`src/rtl/trig_acceptor_pkg.sv`:
```
// trig_acceptor_pkg
//   Shared definitions for the trigger acceptor: default record layout
//   (trigger number over timestamp), acceptor state encoding and the
//   saturation limit of the lost-trigger counter.
package trig_acceptor_pkg;

    localparam int unsigned TNBITS = 12;
    localparam int unsigned TSBITS = 20;
    localparam int unsigned REC_W  = TNBITS + TSBITS;

    localparam logic [15:0] LOST_MAX = 16'hFFFF;

    typedef enum logic {
        IDLE = 1'b0,
        DEAD = 1'b1
    } state_t;

endpackage

```
`src/rtl/trig_rec_fifo.sv`:
```
// trig_rec_fifo
//   Synchronous show-ahead FIFO holding accepted trigger records.
//   The head entry is presented on dout whenever the FIFO is not empty;
//   dout reads as zero while empty. DEPTH must be a power of two, >= 2.
// Ports:
//   clk    - clock
//   rst    - synchronous active-high reset (flushes the FIFO)
//   push   - write din at this edge (ignored when full)
//   din    - record to write
//   pop    - drop the head entry at this edge (ignored when empty)
//   dout   - head record
//   full   - DEPTH entries stored
//   empty  - no entries stored
//   count  - number of entries stored
module trig_rec_fifo #(
    parameter  int unsigned WIDTH = 32,
    parameter  int unsigned DEPTH = 8,
    localparam int unsigned AW    = $clog2(DEPTH),
    localparam int unsigned CW    = AW + 1
) (
    input  logic             clk,
    input  logic             rst,
    input  logic             push,
    input  logic [WIDTH-1:0] din,
    input  logic             pop,
    output logic [WIDTH-1:0] dout,
    output logic             full,
    output logic             empty,
    output logic [CW-1:0]    count
);
    import trig_acceptor_pkg::*;

    logic [WIDTH-1:0] r_mem [DEPTH];
    logic [AW-1:0]    r_wr;
    logic [AW-1:0]    r_rd;
    logic [CW-1:0]    r_count;
    logic             w_do_push;
    logic             w_do_pop;

    assign w_do_push = push & ~full;
    assign w_do_pop  = pop & ~empty;

    always_ff @(posedge clk) begin
        if (rst) begin
            r_wr    <= '0;
            r_rd    <= '0;
            r_count <= '0;
        end else begin
            if (w_do_push) begin
                r_wr <= r_wr + AW'(1);
            end
            if (w_do_pop) begin
                r_rd <= r_rd + AW'(1);
            end
            case ({w_do_push, w_do_pop})
                2'b10:   r_count <= r_count + CW'(1);
                2'b01:   r_count <= r_count - CW'(1);
                default: r_count <= r_count;
            endcase
        end
    end

    // Storage carries no reset; emptiness alone decides what dout shows.
    always_ff @(posedge clk) begin
        if (w_do_push) begin
            r_mem[r_wr] <= din;
        end
    end

    assign full  = (r_count == CW'(DEPTH));
    assign empty = (r_count == '0);
    assign count = r_count;
    assign dout  = empty ? '0 : r_mem[r_rd];

endmodule

```
`src/rtl/trig_acceptor.sv`:
```
// trig_acceptor
//   Consumer side of the channel-pair trigger path. Accepts trig pulses
//   when idle, enabled and the record FIFO has room, enforces a dead time,
//   drives the registered inhibit back to the discriminators, counts
//   rejected triggers and buffers {tnum, tstamp} records for downstream.
//   Optional feature macro: TRIG_PRESCALE_EN (adds the prescale port and
//   accepts only every (prescale+1)-th eligible trigger).
// Ports:
//   ADCCLK    - single clock
//   reset     - synchronous active-high reset
//   enable    - acceptance enable
//   trig      - one-cycle trigger pulse
//   deadtime  - dead time in ADCCLK cycles (0 behaves as 1)
//   prescale  - prescale ratio minus one (TRIG_PRESCALE_EN only)
//   inhibit   - registered inhibit to the discriminators
//   rec_data  - head record {tnum, tstamp}
//   rec_valid - head record valid
//   rec_ready - downstream accepts head record
//   lost      - saturating count of rejected triggers
module trig_acceptor #(
    parameter int unsigned DEPTH  = 8,
    parameter int unsigned TSBITS = trig_acceptor_pkg::TSBITS,
    parameter int unsigned TNBITS = trig_acceptor_pkg::TNBITS
) (
    input  logic                     ADCCLK,
    input  logic                     reset,
    input  logic                     enable,
    input  logic                     trig,
    input  logic [15:0]              deadtime,
`ifdef TRIG_PRESCALE_EN
    input  logic [7:0]               prescale,
`endif
    output logic                     inhibit,
    output logic [TNBITS+TSBITS-1:0] rec_data,
    output logic                     rec_valid,
    input  logic                     rec_ready,
    output logic [15:0]              lost
);
    import trig_acceptor_pkg::*;

    localparam int unsigned RW = TNBITS + TSBITS;
    localparam int unsigned CW = $clog2(DEPTH) + 1;

    state_t            r_state;
    state_t            w_state_next;
    logic [15:0]       r_dcnt;
    logic [15:0]       w_dcnt_next;
    logic [15:0]       w_dead_load;
    logic [TSBITS-1:0] r_ts;
    logic [TNBITS-1:0] r_tnum;
    logic [15:0]       r_lost;
    logic              r_inhibit;

    logic              w_full;
    logic              w_empty;
    logic [CW-1:0]     w_count;
    logic              w_elig;
    logic              w_pass;
    logic              w_push;
    logic              w_pop;
    logic              w_reject;
    logic              w_full_next;
    logic [RW-1:0]     w_rec_in;

    assign w_dead_load = (deadtime == 16'd0) ? 16'd1 : deadtime;

    // Fullness is sampled before any pop in the same cycle.
    assign w_elig   = trig & enable & (r_state == IDLE) & ~w_full;
    assign w_push   = w_elig & w_pass;
    assign w_reject = trig & enable & ~w_elig;
    assign w_pop    = ~w_empty & rec_ready;
    assign w_rec_in = {r_tnum, r_ts};

`ifdef TRIG_PRESCALE_EN
    logic [7:0] r_pcnt;

    // Counts eligible triggers modulo (prescale+1); a zero count passes.
    always_ff @(posedge ADCCLK) begin
        if (reset || !enable) begin
            r_pcnt <= '0;
        end else if (w_elig) begin
            r_pcnt <= (r_pcnt >= prescale) ? 8'd0 : r_pcnt + 8'd1;
        end
    end

    assign w_pass = (r_pcnt == 8'd0);
`else
    assign w_pass = 1'b1;
`endif

    // Push never happens while full, so occupancy after the edge reaches
    // DEPTH either by staying full without a pop or by a lone push at DEPTH-1.
    assign w_full_next = (w_count == CW'(DEPTH)) ? ~w_pop
                       : (w_push & ~w_pop & (w_count == CW'(DEPTH - 1)));

    always_ff @(posedge ADCCLK) begin
        if (reset) begin
            r_state <= IDLE;
            r_dcnt  <= '0;
        end else begin
            r_state <= w_state_next;
            r_dcnt  <= w_dcnt_next;
        end
    end

    always_comb begin
        w_state_next = r_state;
        w_dcnt_next  = r_dcnt;
        case (r_state)
            IDLE: begin
                if (w_push) begin
                    w_state_next = DEAD;
                    w_dcnt_next  = w_dead_load;
                end
            end
            DEAD: begin
                if (!enable || r_dcnt <= 16'd1) begin
                    w_state_next = IDLE;
                    w_dcnt_next  = '0;
                end else begin
                    w_dcnt_next = r_dcnt - 16'd1;
                end
            end
            default: begin
                w_state_next = IDLE;
                w_dcnt_next  = '0;
            end
        endcase
    end

    always_ff @(posedge ADCCLK) begin
        if (reset) begin
            r_ts      <= '0;
            r_tnum    <= '0;
            r_lost    <= '0;
            r_inhibit <= 1'b0;
        end else begin
            r_ts <= r_ts + TSBITS'(1);
            if (w_push) begin
                r_tnum <= r_tnum + TNBITS'(1);
            end
            if (w_reject && (r_lost != LOST_MAX)) begin
                r_lost <= r_lost + 16'd1;
            end
            r_inhibit <= (w_state_next == DEAD) | w_full_next | ~enable;
        end
    end

    trig_rec_fifo #(
        .WIDTH (RW),
        .DEPTH (DEPTH)
    ) u_fifo (
        .clk   (ADCCLK),
        .rst   (reset),
        .push  (w_push),
        .din   (w_rec_in),
        .pop   (w_pop),
        .dout  (rec_data),
        .full  (w_full),
        .empty (w_empty),
        .count (w_count)
    );

    assign rec_valid = ~w_empty;
    assign inhibit   = r_inhibit;
    assign lost      = r_lost;

endmodule

```
`config.mk`:
```
export PLATFORM = asap7
export DESIGN_NAME = trig_acceptor
export DESIGN_NICKNAME = d
export VERILOG_FILES = /design/src/rtl/trig_acceptor_pkg.sv /design/src/rtl/trig_rec_fifo.sv /design/src/rtl/trig_acceptor.sv
export SDC_FILE = /design/constraint.sdc
export NUM_CORES = 1
export LEC_CHECK = 0
export BUFFER_PORTS_ARGS = -buffer_cell BUFx2_ASAP7_75t_R
export CAP_MARGIN = 40
export CORE_MARGIN = 0.75
export CORE_UTILIZATION = 50
export CORNER = WC
export DETAILED_ROUTE_END_ITERATION = 8
export PLACE_DENSITY = 0.71
export SETUP_SLACK_MARGIN = 15.0
export SYNTH_ARGS = -nofsm -noshare
export SYNTH_HDL_FRONTEND = slang
export SYNTH_SLANG_ARGS = --single-unit
```
`constraint.sdc`:
```
# times in ps, capacitances in fF
create_clock -name ADCCLK -period 470 [get_ports ADCCLK]
set_clock_uncertainty 15 [all_clocks]
set_input_delay 117.5 -clock ADCCLK [delete_from_list [all_inputs] [get_ports ADCCLK]]
set_output_delay 117.5 -clock ADCCLK [all_outputs]
set_load 1 [all_outputs]
```
==> results.toml, run 1 <==
[setup_path]
critPathMaxStageDelay_ps = 104
r2r-start = "u_fifo.count[0]"
rr_endpoint = "u_fifo.r_mem[4][1]"
required_ps = 338
r2r_cells = 10
worst_path_max_delay_cell = "DFFHQNx3"
crit_buf_inv = 3
crit_arrival_ps = 509
crit_end = "rec_data[8]"
crit_path_start_kind = "register"
crit_family = "buffers and inverters"
critical_path.cell_chain = "BUFx6f > BUFx6f > NAND2x1 > OA211x2 > OR3x1 > AND3x1 > BUFx2"
path_max_fanout = 20
endpoint_kind = "output port"
r2r_slack_ps = -13
cp_common_cell = "BUFx6f"
crit_type = "reg2out"
cp_num_cells = 7

[drt]
dr.pass1.iters = 4
wl_per_cell_um = 2.29
drc = 0
vias_per_cell = 7.68
drt-initial-drc-count = 327
drt_wl_total_mm = 4.86
num_vias = 16300
ant_nets = 0

[sta]
setup_viol = 53
slew_viol_final = 0
fmax_mhz = 1560
setup_ws_ps = -171
min_period_ps = 641
tightest_slew_ps = 174
fin_crit_sh = 1.36
relSlewSlack = 0.457
rsz0062_at_grt = "yes"
setup_tns_ps = -5515
hold_viol_final = 0

[run]
drv_cap = 0

[synthesis]
yosys_register_bits = 335
synth_nets = 1880
syn_inst = 1858
synthArstFlopShare = 0
netlist.area_leader.share = 0.415
postSynthAreaPerCell_um2 = 0.127
synthTopCellsByArea = "DFFHQNx1 (42%), NAND2x1 (11%), OA211x2 (6.9%), AOI21x1 (6.6%), OA21x2 (5.9%)"
netlist_area_um2 = 235
seq_area_frac_synth = 0.415
synth_cell_types = 35
synth_top_cell_by_area = "DFFHQNx1"
synth_warnings = 1
synth_top_flop_cell = "DFFHQNx1"

[layout]
layout_commonest_cell = "DFFHQNx1"
areaGrowthSynthToFinish_pct = 11.2
utilization = 0.559
drive_above_1_share = 0.391
fin_nets = 1969
n_fill_cell = 2345
diodes = 0
layout_common_cells = "DFFHQNx1 (332), NAND2x1 (282), INVx1 (176)"

[pwr]
pwr_density_cell_mw_per_mm2 = 7420
leakage_nw = 3720
ir_worst_vdd_uv = 6690
finalPower_mw = 1.94

[floorplanning]
row_count = 80
dieArea_um2 = 538
die_x_um = 23.2
die_height_um = 23.2
core-area_um2 = 468
start_util = 0.503
pin_count = 71

[place]
port_buffers = 70
dp_hpwl_mm = 3.18
place_congestion = 0.562

[hold_path]
worst_hold_startpoint = "deadtime[6]"
whs_path_depth = 3
hold_class = "in2reg"

[cts]
cts.clk_slew.worst_paths_ps = 24
cts-htree-levels = 1
cts_tree = "built"
cts_made_buffers = 20
clk_latency_ps = 131
clk_path_buf_depth = 3
cts.sinks = 335
root_buffer = "BUFx8"

[global_routing]
grt_pass1_vias = 14500
grt_pass1_wl_mm = 7.35
overflow = 0
grt_max_degree = 39
grt_usage = 0.104

[outcome]
status = "complete, but fails checks"
violations = "negative setup slack"
[registers in the layout (all words and copies together) (netlist names), 3 cells and up, named ones only]
signal and cells:
u_fifo.count 4, lost 16, u_fifo.r_mem 256, r_dcnt 16, r_ts 20, u_fifo.r_rd 3
r_tnum 12, u_fifo.r_wr 3
[synth_stat cells (21+ instances only)]
master    count
AND2x2      147
AND3x1       71
AO32x1       21
AOI21x1     134
BUFx2       171
DFFHQNx1    335
INVx1       181
NAND2x1     287
OA211x2     140
OA21x2      137
OAI21x1      24
OR3x1        90
[worst reg2reg max path: stages (launching register included)]
cell	delay [ps]
DFFHQNx1	82
BUFx3	37
AND3x4	47
AOI21x1	27
BUFx6f	34
NAND2x2	15
BUFx6f	28
OR3x2	75
BUFx3	43
BUFx6f	32
AOI21x1	20
[power by group]
part | internal (mW) | switching (mW)
clock | 0.267 | 0.228
sequential | 0.792 | 0.0462
combinational | 0.329 | 0.274
total | 1.39 | 0.549
[cell families (layout without fill, tap and decap cells)]
| kind of cell | count (synthesis) | in the layout | synth area share |
|---|---|---|---|
| compound gates | 481 | 481 | 0.231 |
| xor+xnor | 13 | 13 | 0.00886 |
| fa+ha+maj | 1 | 1 | 0.000868 |
| buf+inv | 365 | 467 | 0.0928 |
| flops | 335 | 335 | 0.415 |
| simple gates | 663 | 663 | 0.251 |
[per-layer routing]
layer	vias to the layer above	routed length [um]	global-route usage
M1	6345	-	-
M2	9007	1910	0.253
M3	857	2430	0.219
M4	69	441	0.0195
M5	0	79	0.0125
M6	0	0	0
M7	-	0	0
[metrics by stage]
stage	area [um2]	instances	setup slack (ps)	hold WS, ps
5_1_grt	262	2120	-190	24.4
3_5_place_dp	246	2052	-34.8	63.7
3_3_place_gp	246	2052	-33.8	64.3
4_1_cts	255	2090	-177	28.6
6_report	262	2120	-171	31.7
2_1_floorplan	237	1858	-7.68	60.5
[final cells by class]
cell class / instances / area [um2] / area share
Clock buffer: 31 / 7.68 / 0.0294
Clock inverter: 4 / 0.321 / 0.00123
Inverter: 181 / 8.00 / 0.0306
Multi-Input combinational cell: 1158 / 118 / 0.452
Sequential cell: 335 / 97.7 / 0.374
Tap cell: 160 / 4.67 / 0.0178
Timing Repair Buffer: 251 / 24.9 / 0.0952
[worst min path at each step]
stage / endpoint / slack (ps)
2_1_floorplan: u_fifo.r_mem[1][19] / 60
3_3_place_gp: u_fifo.r_mem[1][19] / 64
3_5_place_dp: u_fifo.r_mem[1][19] / 64
4_1_cts: r_dcnt[6] / 29
5_1_grt: r_dcnt[6] / 24
6_report: r_dcnt[6] / 32
[what timing repair did]
action	4_1_cts	5_1_grt
gates cloned	0	11
resized for setup	20	105
endpoints found under the setup margin	33	207
setup buffers	3	23
pin swaps	6	18
hold buffers	0	0
(Power assumes the default switching activity.)
==> inputs of run 2 (changes only) <==
- CORE_UTILIZATION: 50 -> 55
- PLACE_DENSITY: 0.71 -> 0.77
==> run 2 against run 1 <==
  * The flow still finishes with violations (negative setup slack)
  * Flip-flop and latch count unchanged
  * Utilization up 5.7 points
  * Final cell count up 0.66%
  * Die area down 8.5%
  * Total power up 3.1%
  * Critical path depth unchanged
  * Hold slack worse by 15 ps
  * Setup slack worse by 14 ps
==> results.toml, run 2 (synthesized netlist as in run 1, its figures left out) <==
[layout]
top_regs = "u_fifo.r_mem: 256 flops, r_ts: 20 flops"
diodes = 0
finalNonFillerCells = 2134
largest-register = "u_fifo.r_mem"
largest_reg_flops = 256
drive_above_1_share = 0.395
areaGrowthSynthToFinish_pct = 10.8
layout_commonest_cell = "DFFHQNx1"
fin_nets = 1975
layout_common_cells = "DFFHQNx1 (332), NAND2x1 (286), INVx1 (174)"

[cts]
cts.clk_slew.worst_paths_ps = 22
clk_latency_ps = 148
cts_made_buffers = 42
cts.sinks = 335
cts_tree = "built"
cts-htree-levels = 2
root_buffer = "BUFx4"
clk_path_buf_depth = 3

[drt]
m4WireLength_um = 480
drt_wl_total_mm = 4.71
vias_per_cell = 7.66
wl_m2_mm = 1.74
drt-initial-drc-count = 294
route.m3.wl_mm = 2.39
num_vias = 16400
drc = 0
wl_per_cell_um = 2.21
ant_nets = 0
dr.pass1.iters = 4

[global_routing]
overflow = 0
grt_pass1_vias = 14900
grt_max_degree = 42
grt_pass1_wl_mm = 7.37
grt_usage = 0.115

[sta]
relSlewSlack = 0.457
slew_viol_final = 0
fin_crit_sh = 1.39
hold_viol_final = 0
setup_ws_ps = -185
hold_ws_ps = 17.1
rsz0062_at_grt = "yes"
min_period_ps = 655
fmax_mhz = 1530
setup_viol = 67
tightest_slew_ps = 174

[place]
dpl_worst_slack_ps = -33.7
place_congestion = 0.561
dp_hpwl_mm = 3.15
port_buffers = 70
placed_cells = 2042

[hold_path]
whs_path_depth = 3
hold_class = "in2reg"

[outcome]
status = "complete, but fails checks"
violations = "negative setup slack"

[setup_path]
worst_path_max_delay_cell = "DFFHQNx3"
required_ps = 338
critical_path.cell_chain = "BUFx12f > BUFx6f > NAND2x1 > OA211x2 > OR3x1 > AND3x1 > BUFx2"
crit_path_start_kind = "register"
crit_type = "reg2out"
crit_buf_inv = 3
crit_family = "buffers and inverters"
critPathMaxStageDelay_ps = 106
path_max_fanout = 15
r2r_slack_ps = -13
cp_num_cells = 7
crit_arrival_ps = 523
r2r_cells = 9
endpoint_kind = "output port"

[floorplanning]
die_x_um = 22.2
core-area_um2 = 423
start_util = 0.556
dieArea_um2 = 492
die_height_um = 22.2
row_count = 76
pin_count = 71

[run]
drv_cap = 0

[pwr]
ir_worst_vdd_uv = 3110
pwr_density_cell_mw_per_mm2 = 7680
finalPower_mw = 2.00
leakage_nw = 3640
==> run 2: changes by cell type in the layout (fill, tap and decap cells not counted), sizes merged <==
cell | previous run | this run
BUF | 282 | 305
INV | 185 | 184
==> run 2: stage by stage <==
step | instance area [um2] | setup TNS [ps] | utilization
floorplan | 237 | -15.8 | -
global placement | 245 | -2348 | 0.579
detailed placement | 245 | -2609 | 0.579
CTS | 258 | -5865 | 0.609
global route | 261 | -7719 | 0.616
finish | 261 | -5857 | 0.616
==> run 2: metal layers <==
| layer | global-route usage | up-vias | part of all wire |
|---|---|---|---|
| M6 | 0 | 0 | 0 |
| M3 | 0.244 | 923 | 0.51 |
| M4 | 0.0239 | 98 | 0.10 |
| M2 | 0.268 | 8960 | 0.37 |
| M7 | 0 | - | 0 |
| M5 | 0.0211 | 0 | 0.020 |
| M1 | - | 6373 | - |
==> run 2: layout make-up <==
class | count | area, um2
Timing Repair Buffer | 235 | 23.4
Clock buffer | 70 | 10.2
Fill cell | 2123 | 163
Clock inverter | 3 | 0.219
Tap cell | 152 | 4.43
Inverter | 181 | 8.02
Sequential cell | 335 | 97.7
Multi-Input combinational cell | 1158 | 117
==> run 2: tightest hold or removal path, delay by kind of cell <==
kind,cells,cell delay [ps]
compound gates,2,55
buf+inv,1,24
==> run 2: worst paths after layout <==
path	from	to
min	deadtime[7]	r_dcnt[7]
min reg2reg	u_fifo.r_mem[1][19]	u_fifo.r_mem[1][19]
max	register	rec_data[3]
max reg2reg	u_fifo.count[2]	u_fifo.r_mem[4][3]
==> run 2: repair_timing <==
action	4_1_cts	5_1_grt
gates resized for setup	48	60
setup buffers	10	4
pin swaps	13	14
hold endpoints to repair	0	0
gates cloned	0	5
hold buffers	0	0
endpoints found under the setup margin	58	238
==> run 2: power by group <==
part	total (mW)	internal, mW	switching (mW)
Clock	0.547	0.311	0.235
Combinational	0.614	0.339	0.273
Sequential	0.839	0.792	0.0464
Total	2.00	1.44	0.555
==> inputs of run 3 (changes only) <==
- MAX_ROUTING_LAYER: not set -> M5
- SETUP_SLACK_MARGIN: 15.0 -> not set
==> run 3 against run 2 <==
  * The run still ends with negative setup slack unresolved
  * First-iteration DRC count increased by 20%
  * Register-to-register slack improved by 18 ps
  * Routed wire length decreased by 0.36%
  * Non-clock buffer count decreased by 6
  * Fmax decreased by 1.0%
  * Sequential power about the same
  * Critical path type unchanged
  * Hold slack got worse by 3.9 ps
  * Largest cell class unchanged
  * Combinational power decreased by 3%
  * Final cell count decreased by 0.33%
  * Total power decreased by 2.1%
  * Die area unchanged
==> results.toml, run 3 (synthesized netlist as in run 1, its figures left out) <==
[outcome]
status = "complete, but fails checks"
violations = "negative setup slack"

[setup_path]
required_ps = 338
critPathMaxStageDelay_ps = 113
path_max_fanout = 27
r2r_cells = 8
crit_end = "rec_data[5]"
rr_endpoint = "u_fifo.r_mem[4][30]"
r2r_slack_ps = 5
r2r-start = "u_fifo.count[2]"
endpoint_kind = "output port"
crit_arrival_ps = 529
worst_path_max_delay_cell = "DFFHQNx3"
critical_path.cell_chain = "BUFx6f > BUFx10 > OA211x2 > OR3x1 > AND3x1 > BUFx2"
crit_path_start_kind = "register"
crit_type = "reg2out"

[sta]
hold_viol_final = 0
fin_crit_sh = 1.41
fmax_mhz = 1510
setup_ws_ps = -192
rsz0062_at_grt = "yes"
relSlewSlack = 0.470
min_period_ps = 662
setup_viol = 33
setup_tns_ps = -5908
slew_viol_final = 0
tightest_slew_ps = 169

[floorplanning]
die_height_um = 22.2
row_count = 76
start_util = 0.556
core-area_um2 = 423
pin_count = 71
dieArea_um2 = 492
die_x_um = 22.2

[drt]
route.m3.wl_mm = 2.36
drt_wl_total_mm = 4.69
drc = 0
drt-initial-drc-count = 352
vias_per_cell = 7.67
wl_per_cell_um = 2.21
wl_m2_mm = 1.79
num_vias = 16300
ant_nets = 0
dr.pass1.iters = 3
m4WireLength_um = 456

[global_routing]
overflow = 0
grt_pass1_vias = 15100
grt_max_degree = 35
grt_usage = 0.152
grt_pass1_wl_mm = 7.45

[layout]
diodes = 0
drive_above_1_share = 0.387
utilization = 0.608
layout_commonest_cell = "DFFHQNx1"
largest_reg_flops = 256
n_fill_cell = 2143
top_regs = "u_fifo.r_mem: 256 flops, r_ts: 20 flops"
layout_common_cells = "DFFHQNx1 (332), NAND2x1 (287), INVx1 (176)"
fin_nets = 1969
areaGrowthSynthToFinish_pct = 9.46
largest-register = "u_fifo.r_mem"

[cts]
clk_latency_ps = 149
root_buffer = "BUFx4"
clk_path_buf_depth = 3
cts_made_buffers = 42
cts.clk_slew.worst_paths_ps = 23
ctsHoldBuffers = 0
cts.sinks = 335
cts-htree-levels = 2
cts_tree = "built"

[pwr]
ir_worst_vdd_uv = 3410
leakage_nw = 3520
pwr_density_cell_mw_per_mm2 = 7600

[hold_path]
worst_hold_startpoint = "deadtime[5]"
hold_class = "in2reg"

[place]
port_buffers = 70
place_congestion = 0.580
dp_hpwl_mm = 3.07

[run]
drv_cap = 0
## run 3: cell types whose count changed in the layout (fill, tap and decap cells not counted), moves of 3 or more
cell,change
BUFx3,-19
AND2x4,-4
AND3x1,+3
AND2x2,+4
BUFx6f,-3
BUFx12f,-4
BUFx2,+27
INVx2,-3
BUFx4f,-3
## run 3: what timing repair did
| item | in CTS | in global routing |
|---|---|---|
| setup buffers | 5 | 11 |
| gates resized for setup | 13 | 22 |
| pin swaps | 1 | 2 |
| endpoints found under the setup margin | 33 | 173 |
| gates cloned | 0 | 1 |
## run 3: how the worst min path moves through the flow
stage,end,depth (start not counted)
floorplan,u_fifo.r_mem[1][19],1
global placement,u_fifo.r_mem[1][19],1
detailed placement,u_fifo.r_mem[1][19],1
CTS,r_dcnt[10],3
global route,r_dcnt[5],3
finish,r_dcnt[5],3
## run 3: report_power, final
group          leakage [nW]  internal [mW]  total, mW  switching (mW)
clock                   173          0.291      0.524           0.233
combinational          2380          0.322      0.596           0.271
sequential              967          0.792      0.838          0.0453
total                  3520           1.41       1.96           0.549
## run 3: per-stage QoR
step | instance area [um2] | std cells | total power [mW] | hold WS (ps) | setup slack [ps]
after floorplan | 235 | 1858 | 1.31 | 60.5 | -7.81
after global placement | 245 | 2038 | 1.43 | 62.9 | -27.5
after detailed placement | 245 | 2038 | 1.44 | 64.2 | -35.2
after CTS | 256 | 2115 | 1.96 | 7.82 | -194
after global routing | 258 | 2127 | 2.02 | 0.159 | -214
final | 258 | 2127 | 1.96 | 13.2 | -192
## run 3: worst max-delay path, delay by kind of cell (launching register included)
| family | cells | cell delay, ps |
|---|---|---|
| buf+inv | 3 | 128 |
| flops | 1 | 113 |
| simple gates | 2 | 71 |
| compound gates | 1 | 58 |
## run 3: cell type report
cell class	count	area, um2	area share
timing repair buffer	229	21.6	0.0840
multi-input combinational	1158	116	0.450
sequential	335	97.7	0.380
clock inverter	1	0.0729	0.000283
inverter	181	8.00	0.0311
clock buffer	71	9.72	0.0378
tap	152	4.43	0.0172
## run 3: layer usage
metal,up-vias,global-route usage,part of all wire
M4,98,0.0241,0.097
M6,0,-,0
M7,-,-,0
M1,6361,-,-
M3,857,0.245,0.50
M2,8995,0.277,0.38
M5,0,0.0180,0.018
